===== config.mk =====
export PLATFORM = ihp-sg13g2
export DESIGN_NAME = clk_div_prog
export DESIGN_NICKNAME = d
export VERILOG_FILES = /design/src/rtl/clk_div_prog.sv
export SDC_FILE = /design/constraint.sdc
export NUM_CORES = 1
export LEC_CHECK = 0
export BUFFER_PORTS_ARGS = -buffer_cell sg13g2_buf_2
export CORE_MARGIN = 35
export CORE_UTILIZATION = 58
export DETAILED_ROUTE_END_ITERATION = 10
export HOLD_SLACK_MARGIN = 0.12
export PLACE_DENSITY = 0.82
export SETUP_SLACK_MARGIN = 0.4
export SYNTH_ARGS = -nofsm -noshare
export SYNTH_HDL_FRONTEND = slang
export SYNTH_SLANG_ARGS = --single-unit

===== constraint.sdc =====
create_clock -name clk -period 4.5 [get_ports clk]
set_clock_uncertainty 0.2 [all_clocks]
set_input_delay 0.45 -clock clk [delete_from_list [all_inputs] [get_ports clk]]
set_output_delay 0.45 -clock clk [all_outputs]
set_load 0.02 [all_outputs]

===== src/rtl/clk_div_prog.sv =====
// Programmable multi-channel clock divider with a glitch-free CPU clock mux and single-step mode.
// Divisor writes take effect at the channel's next wrap; source switches park clk_cpu low in between.
module clk_div_prog #(
  parameter int CNT_W   = 32,
  parameter int NCH     = 2,
  parameter int DIV_W   = 16,
  parameter int DIV_RST = 15,
  parameter int STEP_HI = 4
) (
  input  logic             clk,
  input  logic             rst,
  output logic [CNT_W-1:0] clkdiv,
  input  logic             cfg_wr,
  input  logic [2:0]       cfg_ch,
  input  logic [DIV_W-1:0] cfg_div,
  output logic             cfg_ack,
  input  logic [2:0]       sel,
  input  logic             step,
  output logic [NCH-1:0]   ch_en,
  output logic [NCH-1:0]   ch_out,
  output logic             clk_cpu,
  output logic             busy
);

  localparam int HW = $clog2(STEP_HI + 1);
  localparam logic [HW-1:0] HMAX = HW'(STEP_HI - 1);

  typedef enum logic [2:0] {S_RUN, S_DRAIN, S_HOLD, S_STEP_IDLE, S_STEP_HI} state_t;

  logic [DIV_W-1:0] div_act  [NCH];
  logic [DIV_W-1:0] div_pend [NCH];
  logic [DIV_W-1:0] cnt      [NCH];

  state_t          state, state_nxt;
  logic [2:0]      cur, cur_nxt, req_ch;
  logic [HW-1:0]   hcnt, hcnt_nxt;
  logic            pend, pend_nxt;
  logic            clk_cpu_nxt, req_step, cur_out, cur_rise, step_rise, step_q;
  logic [1:0]      step_sync;

  always_ff @(posedge clk or posedge rst) begin
    if (rst) begin
      clkdiv  <= '0;
      cfg_ack <= 1'b0;
    end else begin
      clkdiv  <= clkdiv + CNT_W'(1);
      cfg_ack <= cfg_wr;
    end
  end

  // Pending divisor is promoted only at a wrap, so a half-period is never cut short.
  always_ff @(posedge clk or posedge rst) begin
    if (rst) begin
      ch_en  <= '0;
      ch_out <= '0;
      for (int unsigned i = 0; i < NCH; i++) begin
        div_act[i]  <= DIV_W'(DIV_RST);
        div_pend[i] <= DIV_W'(DIV_RST);
        cnt[i]      <= '0;
      end
    end else begin
      for (int unsigned i = 0; i < NCH; i++) begin
        if (cnt[i] == div_act[i]) begin
          cnt[i]     <= '0;
          ch_en[i]   <= 1'b1;
          ch_out[i]  <= ~ch_out[i];
          div_act[i] <= div_pend[i];
        end else begin
          cnt[i]   <= cnt[i] + DIV_W'(1);
          ch_en[i] <= 1'b0;
        end
        if (cfg_wr && (32'(cfg_ch) == i))
          div_pend[i] <= cfg_div;
      end
    end
  end

  always_ff @(posedge clk or posedge rst) begin
    if (rst) begin
      step_sync <= '0;
      step_q    <= 1'b0;
    end else begin
      step_sync <= {step_sync[0], step};
      step_q    <= step_sync[1];
    end
  end

  assign step_rise = step_sync[1] & ~step_q;
  assign req_step  = (sel == 3'd7);
  assign req_ch    = (32'(sel) < NCH) ? sel : '0;

  always_comb begin
    cur_out  = 1'b0;
    cur_rise = 1'b0;
    for (int unsigned i = 0; i < NCH; i++) begin
      if (32'(cur) == i) begin
        cur_out  = ch_out[i];
        cur_rise = ch_en[i] & ch_out[i];
      end
    end
  end

  always_ff @(posedge clk or posedge rst) begin
    if (rst) begin
      state   <= S_RUN;
      cur     <= '0;
      hcnt    <= '0;
      pend    <= 1'b0;
      clk_cpu <= 1'b0;
    end else begin
      state   <= state_nxt;
      cur     <= cur_nxt;
      hcnt    <= hcnt_nxt;
      pend    <= pend_nxt;
      clk_cpu <= clk_cpu_nxt;
    end
  end

  // HOLD always targets cur, so cur is switched to the requested channel on entry.
  always_comb begin
    state_nxt = state;
    cur_nxt   = cur;
    hcnt_nxt  = hcnt;
    pend_nxt  = pend;
    case (state)
      S_RUN: begin
        if (req_step || (req_ch != cur))
          state_nxt = S_DRAIN;
      end
      S_DRAIN: begin
        if (!clk_cpu) begin
          if (req_step) begin
            state_nxt = S_STEP_IDLE;
            hcnt_nxt  = '0;
            pend_nxt  = 1'b0;
          end else begin
            state_nxt = S_HOLD;
            cur_nxt   = req_ch;
          end
        end
      end
      S_HOLD: begin
        if (req_step) begin
          state_nxt = S_STEP_IDLE;
          hcnt_nxt  = '0;
          pend_nxt  = 1'b0;
        end else if (req_ch != cur) begin
          cur_nxt = req_ch;
        end else if (cur_rise) begin
          state_nxt = S_RUN;
        end
      end
      S_STEP_IDLE: begin
        if (!req_step) begin
          state_nxt = S_HOLD;
          cur_nxt   = req_ch;
        end else begin
          if (hcnt != HMAX)
            hcnt_nxt = hcnt + HW'(1);
          // A step arriving before the low phase is long enough waits in pend.
          if ((step_rise || pend) && (hcnt == HMAX)) begin
            state_nxt = S_STEP_HI;
            hcnt_nxt  = '0;
            pend_nxt  = 1'b0;
          end else if (step_rise) begin
            pend_nxt = 1'b1;
          end
        end
      end
      S_STEP_HI: begin
        if (hcnt == HMAX) begin
          state_nxt = S_STEP_IDLE;
          hcnt_nxt  = '0;
        end else begin
          hcnt_nxt = hcnt + HW'(1);
        end
      end
      default: state_nxt = S_RUN;
    endcase
  end

  always_comb begin
    clk_cpu_nxt = 1'b0;
    busy        = (state == S_DRAIN) || (state == S_HOLD);
    case (state)
      S_RUN:       clk_cpu_nxt = cur_out;
      S_DRAIN:     clk_cpu_nxt = clk_cpu & cur_out;
      S_HOLD:      clk_cpu_nxt = (state_nxt == S_RUN);
      S_STEP_IDLE: clk_cpu_nxt = (state_nxt == S_STEP_HI);
      S_STEP_HI:   clk_cpu_nxt = (state_nxt == S_STEP_HI);
      default:     clk_cpu_nxt = 1'b0;
    endcase
  end

endmodule


==> impl_metrics.tcl, run 1 <==
set metrics [dict create \
    status "complete, but fails checks" \
    violations "fanout limit" \
    drive_above_1_share_pct 15.9 \
    finalSetupViolCount 0 \
    grt.total_usage_pct 6.57 \
    remaining_drc_errors 0 \
    syn_inst 543 \
    ioPinCount 65 \
    required_ns 4.54 \
    syn2layout_area_growth_pct 26.6 \
    overflow 0 \
    post-route-min-period_ns 2.35 \
    ctsResizeCount 0 \
    holdPathEnd "clkdiv[4]$_DFF_PP0_" \
    cp-start-kind "flip-flop" \
    synth-main-ff-cell "dfrbpq_1" \
    setup_tns_ns 0 \
    vias_per_cell 6.25 \
    final_cell_mix "dfrbpq_1, buf_2, mux2_1" \
    final_common_cell "dfrbpq_1" \
    tightestPinTransition_ns 0.705 \
    multiInputGateArea_sq_mm 0.00428 \
    cts_tree "built" \
    cp_max_fo 8 \
    first_global_vias 4977 \
    cts_max_path_buffers 3 \
    synth_nets 569 \
    clk_latency_ns 0.37 \
    htreeDepth 5 \
    vdd_ir_drop_max_uv 2650 \
    diodes 0 \
    cp-end-kind "flip-flop" \
    hold_path_class "flip-flop to flip-flop" \
    hold_path_startpoint "clkdiv[4]$_DFF_PP0_" \
    syn_avg_cell_area_sq_um 21.6 \
    place_congestion 0.507 \
    hold_buffers 57 \
    hold_viol_final 0 \
    die_h_um 212 \
    start_util_pct 60.8 \
    worstRegToRegCells 6 \
    ys_types 30 \
    power.density_mw_per_mm2 267 \
    cts_made_buffers 49 \
    relSlewSlack_pct 71.9 \
    fmax_mhz 425 \
    cp.arrival_ns 2.39 \
    wl_per_cell_um 30.1 \
    port_buffers 64 \
    crit_type "flip-flop to flip-flop" \
    fin_nets 751 \
    die_w_um 212 \
    cts.clk_slew.worst_paths_ns 0.02 \
    p_total_mw 3.96 \
    hold_depth 1 \
    instances_no_fill 738 \
    cts.sinks 145 \
    drt_first_iter_violations 196 \
    grt_first_pass_wirelength_um 34500 \
    drt.antenna.violating_nets 0 \
    firstDrtPassIters 4 \
    die_area_sq_mm 0.0450 \
    max-cap-violations 0 \
    dpl.hpwl_um 15200 \
    slew_violations 0 \
    vias 4615 \
    coreArea_sq_mm 0.0193 \
    regArea_sq_mm 0.00710 \
    r2r_end "div_act[12]$_DFFE_PP0P_" \
    synth.ff_latch_count 145 \
    postCtsSetupBuffers 0 \
    postPlaceCellArea_sq_mm 0.0123 \
    final_cell_area_sq_mm 0.0148 \
    yosys_warnings 1 \
    rsz0062_at_grt "no" \
    total_leakage_power_nw 421 \
    clockRootBuffer "buf_8" \
    wl_um 22200 \
    taps 0 \
    fill_cells 681 \
    r2r_slack_ns 2.15 \
    drv_fanout 1 \
    antenna_found_initial 0 \
    fin_crit_sh_pct 52.3 \
    place_inst 617 \
    r2r_start "cnt[9]$_DFF_PP0_" \
    grt_max_degree 17 \
    ys_seq_area_share_pct 60.7 \
    syn_area_sq_mm 0.0117 \
    rows 36 \
]
## worst max-delay path by stage
stage	end	slack [ns]	cells past startpoint	startpoint
floorplan	cfg_ack$_DFF_PP0_	1.17	1	rst
global placement	div_pend[15]$_DFFE_PP0P_	2.30	8	rst
detailed placement	div_act[21]$_DFFE_PP0P_	2.20	6	cnt[16]$_DFF_PP0_
CTS	div_act[23]$_DFFE_PP0P_	2.15	6	cnt[16]$_DFF_PP0_
global route	div_act[23]$_DFFE_PP0P_	1.99	6	cnt[16]$_DFF_PP0_
finish	div_act[12]$_DFFE_PP0P_	2.15	6	cnt[9]$_DFF_PP0_
## layout make-up
cell class	count	share of cell area [%]
flip-flops and latches	145	47.9
multi-input cells	358	28.9
repair buffers	158	12.0
clock buffers	49	10.1
clock inverters	15	0.551
inverters	13	0.477
## flip-flops by register name, summed over array words and instances (netlist names)
| signal | flops |
|---|---|
| cfg_ack | 1 |
| ch_en | 2 |
| ch_out | 2 |
| clk_cpu | 1 |
| clkdiv | 32 |
| cnt | 32 |
| cur | 1 |
| div_act | 32 |
| div_pend | 32 |
| hcnt | 3 |
| pend | 1 |
| state | 3 |
| step_q | 1 |
| step_sync | 2 |
## routing by layer
metal | vias to the layer above | global-route usage (%) | wire [um]
Metal5 | - | 0 | 0
Metal4 | 0 | 0.278 | 575
Metal3 | 77 | 9.90 | 9220
Metal2 | 2204 | 16.9 | 12400
Metal1 | 2334 | - | -
## synthesized netlist by cell type, types with 5 or more instances
master	number	area, sq um
nor3_1	6	54.4
xor2_1	41	595
inv_1	13	70.8
xnor2_1	56	813
nand2b_1	8	72.6
buf_2	15	136
dfrbpq_1	145	7100
o21ai_1	15	136
nand2_1	37	269
buf_1	9	65.3
nand3b_1	5	63.5
nand4_1	22	240
a21oi_1	10	90.7
mux2_1	58	1050
nand3_1	25	227
and2_1	6	54.4
nor2_1	43	312
## power breakdown
part	internal, mW	switching, mW	total [mW]
clock	1.06	0.466	1.53
combinational	0.192	0.146	0.338
sequential	1.98	0.112	2.09
total	3.23	0.725	3.96
## logic make-up after synthesis
group | Yosys count | synth area share, %
compound gates | 31 | 2.52
xor+xnor | 97 | 12.0
buf+inv | 40 | 2.77
flops | 145 | 60.7
mux | 58 | 8.99
simple gates | 172 | 13.0
## critical path, stage by stage, from the launching register on
cell,delay [ns]
dfrbpq_1,0.26
xnor2_1,0.23
nand4_1,0.17
nor4_1,0.58
buf_1,0.32
buf_1,0.27
mux2_1,0.22
## metrics by stage
| step | util (%) | hold WS, ns | setup slack (ns) |
|---|---|---|---|
| global placement | 63.9 | -0.0159 | 2.30 |
| detailed placement | 63.9 | -0.0117 | 2.20 |
| CTS | 76.9 | 0.120 | 2.15 |
| global route | 76.9 | 0.125 | 1.99 |
| floorplan | - | -0.0164 | 1.17 |
| finish | 76.9 | 0.112 | 2.15 |
(Power assumes the default switching activity.)
==> inputs of run 2 (changes only) <==
--- a/config.mk
+++ b/config.mk
@@ -7,10 +7,10 @@
 export LEC_CHECK = 0
 export BUFFER_PORTS_ARGS = -buffer_cell sg13g2_buf_2
 export CORE_MARGIN = 35
-export CORE_UTILIZATION = 58
+export CORE_UTILIZATION = 52
 export DETAILED_ROUTE_END_ITERATION = 10
 export HOLD_SLACK_MARGIN = 0.12
-export PLACE_DENSITY = 0.82
+export PLACE_DENSITY = 0.77
 export SETUP_SLACK_MARGIN = 0.4
 export SYNTH_ARGS = -nofsm -noshare
 export SYNTH_HDL_FRONTEND = slang
==> constraint.sdc (replaced) <==
create_clock -name clk -period 2.1 [get_ports clk]
set_clock_uncertainty 0.2 [all_clocks]
set_input_delay 0.21 -clock clk [delete_from_list [all_inputs] [get_ports clk]]
set_output_delay 0.21 -clock clk [all_outputs]
set_load 0.02 [all_outputs]
==> run 2 against run 1 <==
Effect of this change:
- the run still ends with fanout limit unresolved
- maximum frequency up 42%
- clock-buffer cell count is the same
- worst hold slack better by 0.0039 ns
- die area increased by 7.7%
- utilization shrank 5.8 points
- routed wire length grew 3.5%
- final cell count rose by 3.9%
- worst setup slack lost 1.7 ns
- non-clock buffer count up 29
- highest routed layer unchanged
==> impl_metrics.tcl, run 2 (synthesis gave the netlist of run 1 again) <==
set metrics [dict create \
    status "complete, but fails checks" \
    violations "fanout limit" \
    diodes 0 \
    r2r_end "div_act[12]$_DFFE_PP0P_" \
    power.density_mw_per_mm2 558 \
    clk_latency_ns 0.37 \
    cts.sinks 145 \
    grt.total_usage_pct 6.28 \
    p_int_mw 6.97 \
    power.switching_mw 1.56 \
    antenna_found_initial 0 \
    place_inst 623 \
    post-route-min-period_ns 1.65 \
    coreArea_sq_mm 0.0215 \
    taps 0 \
    dpl.hpwl_um 15000 \
    cp-end-kind "flip-flop" \
    hold_viol_final 0 \
    total_leakage_power_nw 529 \
    cp_max_fo 7 \
    p_total_mw 8.54 \
    first_global_vias 4911 \
    cts.clk_slew.worst_paths_ns 0.03 \
    die_w_um 220 \
    remaining_drc_errors 0 \
    hold_path_startpoint "div_pend[16]$_DFFE_PP1P_" \
    drt_first_iter_violations 185 \
    place_congestion 0.503 \
    slew_violations 0 \
    fmax_mhz 605 \
    fin_crit_sh_pct 78.7 \
    drt.antenna.violating_nets 0 \
    clockRootBuffer "buf_8" \
    htreeDepth 5 \
    cts_max_path_buffers 3 \
    drv_fanout 1 \
    overflow 0 \
    worstRegToRegCells 6 \
    tightestPinTransition_ns 0.321 \
    hold_depth 1 \
    cts_tree "built" \
    fin_nets 780 \
    final_cell_mix "dfrbpq_1, dlygate4sd3_1, buf_2" \
    port_buffers 64 \
    instances_no_fill 767 \
    seqPwrFrac_pct 52.5 \
    hold-worst-slack_ns 0.115 \
    netSwitchingFraction_pct 18.3 \
    grt_first_pass_wirelength_um 35200 \
    holdPathEnd "div_act[16]$_DFFE_PP1P_" \
    syn2layout_area_growth_pct 30.6 \
    hold_path_class "flip-flop to flip-flop" \
    final_common_cell "dfrbpq_1" \
    cp.arrival_ns 1.70 \
    r2r_start "cnt[0]$_DFF_PP0_" \
    start_util_pct 54.4 \
    max-cap-violations 0 \
    drive_above_1_share_pct 17.5 \
    firstDrtPassIters 4 \
    finalSetupViolCount 0 \
    cp-start-kind "flip-flop" \
    required_ns 2.14 \
    grt_max_degree 17 \
    crit_type "flip-flop to flip-flop" \
    p_comb_share_pct 9.2 \
    vias_per_cell 6.08 \
    vias 4667 \
    rows 38 \
    setup_tns_ns 0 \
    ioPinCount 65 \
    relSlewSlack_pct 87.2 \
    die_area_sq_mm 0.0484 \
    cts_made_buffers 49 \
    p_clk_share_pct 38.4 \
    wl_per_cell_um 29.9 \
    die_h_um 220 \
    wl_um 23000 \
    vdd_ir_drop_max_uv 14000 \
    r2r_slack_ns 0.45 \
    rsz0062_at_grt "yes" \
]
## run 2: changes by cell type in the layout (fill, tap and decap cells not counted), moves of 2 or more
cell           before  now
buf_2              64   72
dlygate4sd3_1      57   77
buf_1              37   35
buf_4               0    2
nor4_2              1    3
nor3_1              6    4
nor4_1              4    2
nor3_2              1    3
## run 2: worst max-delay path, stage by stage (launching register included)
cell and delay (ns):
dfrbpq_1 0.25, xor2_1 0.18, nand4_1 0.16, nor4_2 0.20, buf_1 0.18, buf_4 0.16
mux2_1 0.19
## run 2: metal layers
layer   part of all wire (%)  wire length [um]  GRT usage, %
Metal3                    40              9260          9.31
Metal5                     0                 0             0
Metal4                   2.5               577             0
Metal2                    57             13100          16.6
## run 2: final cells by class
type                            count  area (sq um)
Sequential cell                   145          7100
Fill cell                         873          6210
Multi-Input combinational cell    358          4330
Timing Repair Buffer              187          2210
Clock buffer                       49          1500
Clock inverter                     15          81.6
Inverter                           13          76.2
## run 2: worst max-delay path by stage
stage / start / cells after the start / to / slack [ns]
floorplan: clkdiv[0]$_DFF_PP0_ / 7 / clkdiv[31]$_DFF_PP0_ / 0.54
global placement: cnt[1]$_DFF_PP0_ / 6 / div_act[12]$_DFFE_PP0P_ / 0.44
detailed placement: cnt[16]$_DFF_PP0_ / 6 / cnt[21]$_DFF_PP0_ / 0.35
CTS: sel[1] / 7 / hcnt[0]$_DFFE_PP0P_ / 0.40
global route: cnt[1]$_DFF_PP0_ / 6 / div_act[12]$_DFFE_PP0P_ / 0.38
finish: cnt[0]$_DFF_PP0_ / 6 / div_act[12]$_DFFE_PP0P_ / 0.45
## run 2: timing repair
item                                   in CTS  in global routing
setup endpoints to repair                  35                 67
setup buffers                               1                  1
hold buffers                               78                  0
resized for setup                           2                 14
endpoints found under the hold margin      87                  0
pin swaps                                   1                  3
## run 2: power groups by stage
stage / registers [mW] / logic, mW / clock network [mW]
3_3_place_gp: 4.49 / 0.575 / 0
5_1_grt: 4.51 / 0.856 / 3.43
2_1_floorplan: 4.40 / 0.496 / 0
4_1_cts: 4.48 / 0.762 / 3.28
6_report: 4.48 / 0.782 / 3.27
3_5_place_dp: 4.50 / 0.602 / 0
## run 2: stage by stage
step	instance area (sq um)	setup slack [ns]	util, %
after floorplan	11700	0.543	-
after global placement	12400	0.439	57.4
after detailed placement	12400	0.348	57.4
after CTS	15200	0.401	70.9
after global routing	15300	0.376	71.1
final	15300	0.446	71.1
==> inputs of run 3 (changes only) <==
--- a/config.mk
+++ b/config.mk
@@ -5,6 +5,7 @@
 export SDC_FILE = /design/constraint.sdc
 export NUM_CORES = 1
 export LEC_CHECK = 0
+export ABC_AREA = 1
 export BUFFER_PORTS_ARGS = -buffer_cell sg13g2_buf_2
 export CORE_MARGIN = 35
 export CORE_UTILIZATION = 52
==> constraint.sdc (replaced) <==
create_clock -name clk -period 1.3 [get_ports clk]
set_clock_uncertainty 0.2 [all_clocks]
set_input_delay 0.13 -clock clk [delete_from_list [all_inputs] [get_ports clk]]
set_output_delay 0.13 -clock clk [all_outputs]
set_load 0.02 [all_outputs]
==> run 3 against run 2 <==
Effect of this change:
- the flow finishes with violations (hold timing, fanout limit, setup timing)
- largest power group unchanged
- first-iteration DRC count increased to 2.8 times the previous value
- clock power increased by 65%
- total power increased by 77%
- die area is 2.0% lower
==> impl_metrics.tcl, run 3 <==
set metrics [dict create \
    fin_crit_sh_pct 195 \
    violations "hold timing, fanout limit, setup timing" \
    fill_cells 540 \
    dp_slack_ns -1.06 \
    drt.antenna.violating_nets 0 \
    finalSetupViolCount 101 \
    vias 6625 \
    post-route-min-period_ns 2.54 \
    yosys_warnings 1 \
    grt_first_pass_wirelength_um 43700 \
    cp_max_fo 6 \
    diodes 0 \
    wl_per_cell_um 30.6 \
    max_stage_delay_ns 0.22 \
    cts_max_path_buffers 3 \
    cts_tree "built" \
    grt_max_degree 17 \
    clk_latency_ns 0.38 \
    fmax_mhz 394 \
    die_h_um 218 \
    htreeDepth 5 \
    synth-main-ff-cell "dfrbpq_1" \
    remaining_drc_errors 0 \
    p_total_mw 15.1 \
    relSlewSlack_pct 89.7 \
    drt_first_iter_violations 520 \
    fin_ws_ns -1.24 \
    instances_no_fill 1080 \
    ys_top_cells_by_area "dfrbpq_1, nand2_1, o21ai_1" \
    regArea_sq_mm 0.00718 \
    syn_area_sq_mm 0.0114 \
    cp-start-kind "flip-flop" \
    hold_viol_final 9 \
    start_util_pct 53.7 \
    max-cap-violations 0 \
    ys_seq_area_share_pct 62.5 \
    die_w_um 218 \
    wl_um 33100 \
    cp-end-kind "flip-flop" \
    clockRootBuffer "buf_8" \
    multiInputGateArea_sq_mm 0.00422 \
    coreArea_sq_mm 0.0212 \
    cts_made_buffers 49 \
    status "complete, but fails checks" \
    fin_nets 1093 \
    synth_top_area_cell "dfrbpq_1" \
    crit_type "flip-flop to flip-flop" \
    port_buffers 64 \
    ys_types 19 \
    antenna_found_initial 0 \
    cts.clk_slew.worst_paths_ns 0.03 \
    taps 0 \
    firstDrtPassIters 5 \
    final_common_cell "buf_1" \
    vdd_ir_drop_max_uv 12000 \
    total_leakage_power_nw 410 \
    rows 38 \
    required_ns 1.34 \
    overflow 0 \
    syn2layout_area_growth_pct 61.1 \
    power.density_mw_per_mm2 827 \
    synth_nets 645 \
    rsz0062_at_grt "yes" \
    vias_per_cell 6.13 \
    drive_above_1_share_pct 36.7 \
    crit_chain "nand3_1, nor3_2, nand4_1, nor3_2, nand4_1, buf_2, nor3_2, nand4_1, buf_2, nor3_2, nand4_1, nor3_2, nand3_1, nand2_1, nand2_1" \
    synth.ff_latch_count 145 \
    final_cell_mix "buf_1, dfrbpq_1, buf_8" \
    synth.most_common_cell "dfrbpq_1" \
    ioPinCount 65 \
    grt.total_usage_pct 7.86 \
    place_inst 814 \
    first_global_vias 6128 \
    cts.sinks 145 \
    hold_path_class "input port to flip-flop" \
    die_area_sq_mm 0.0475 \
    tightestPinTransition_ns 0.258 \
    syn_inst 619 \
    synthTopCellsByCount "dfrbpq_1, inv_1, nand2_1, nor2_1, o21ai_1" \
    synth_top_area_share_pct 62.5 \
    crit_top_cell "nor3_2" \
    drv_fanout 1 \
    cp.arrival_ns 2.58 \
    slew_violations 0 \
    cp_slowest_cell "nor3_2" \
    syn_avg_cell_area_sq_um 18.4 \
    hold-worst-slack_ns -0.0830 \
    place_congestion 0.566 \
    dpl.hpwl_um 16700 \
]
-- run 3: final timing paths --
path	start	end	slack [ns]	cells past startpoint
setup / recovery	clkdiv[1]$_DFF_PP0_	clkdiv[30]$_DFF_PP0_	-1.24	15
hold / removal	cfg_ch[0]	div_pend[15]$_DFFE_PP0P_	-0.08	4
setup reg to reg	clkdiv[1]$_DFF_PP0_	clkdiv[30]$_DFF_PP0_	-1.24	15
hold reg to reg	div_pend[5]$_DFFE_PP0P_	div_pend[5]$_DFFE_PP0P_	0.10	2
max in group asynchronous	rst	div_pend[15]$_DFFE_PP0P_	0.06	5
min in group asynchronous	rst	clkdiv[25]$_DFF_PP0_	0.49	4
-- run 3: power breakdown --
| part | internal [mW] | switching (mW) |
|---|---|---|
| registers | 6.94 | 0.319 |
| clock network | 3.68 | 1.72 |
| logic | 1.22 | 1.25 |
| total | 11.8 | 3.29 |
-- run 3: area by class of cell --
type	instances	share of cell area, %
sequential	145	39.2
inverter	87	3.20
timing repair buffer	412	25.9
clock buffer	49	8.22
multi-input combinational	372	23.0
clock inverter	15	0.446
-- run 3: kinds of logic (layout without fill, tap and decap cells) --
| family | Yosys count | after routing | share of synthesized area, % |
|---|---|---|---|
| compound gates | 78 | 78 | 6.37 |
| xor+xnor | 47 | 47 | 6.00 |
| flops | 145 | 145 | 62.5 |
| mux | 25 | 25 | 3.99 |
| buf+inv | 102 | 563 | 5.12 |
| simple gates | 222 | 222 | 16.0 |
-- run 3: timing repair --
action,in CTS,in global routing
setup buffers,132,45
pin swaps,44,40
hold endpoints to repair,123,82
gates resized for setup,167,90
endpoints found under the setup margin,144,323
hold buffers,24,3
-- run 3: through the flow --
stage | hold WS [ns] | TNS, ns | instance area (sq um) | util (%)
final | -0.0830 | -36.23 | 18300 | 86.5
after global routing | -0.0936 | -44.39 | 18300 | 86.5
after CTS | -0.122 | -24.02 | 17400 | 82.4
after detailed placement | -0.0144 | -19.71 | 13300 | 63.0
after global placement | -0.0139 | -15.15 | 13300 | 63.0
after floorplan | -0.0378 | -19.60 | 11800 | -
-- run 3: critical path, delay by kind of cell, from the launching register on --
family | cells | cell delay (ns)
buffers and inverters | 2 | 0.23
DFF | 1 | 0.19
and+or+nand+nor | 13 | 1.80
-- run 3: routing by layer --
metal	routed length [um]	vias up	part of all wire, %	global-route usage [%]
Metal5	11	-	0.033	0
Metal4	3070	3	9.3	0.523
Metal3	12200	406	37	11.0
Metal2	17800	3173	54	21.0
Metal1	-	3043	-	-
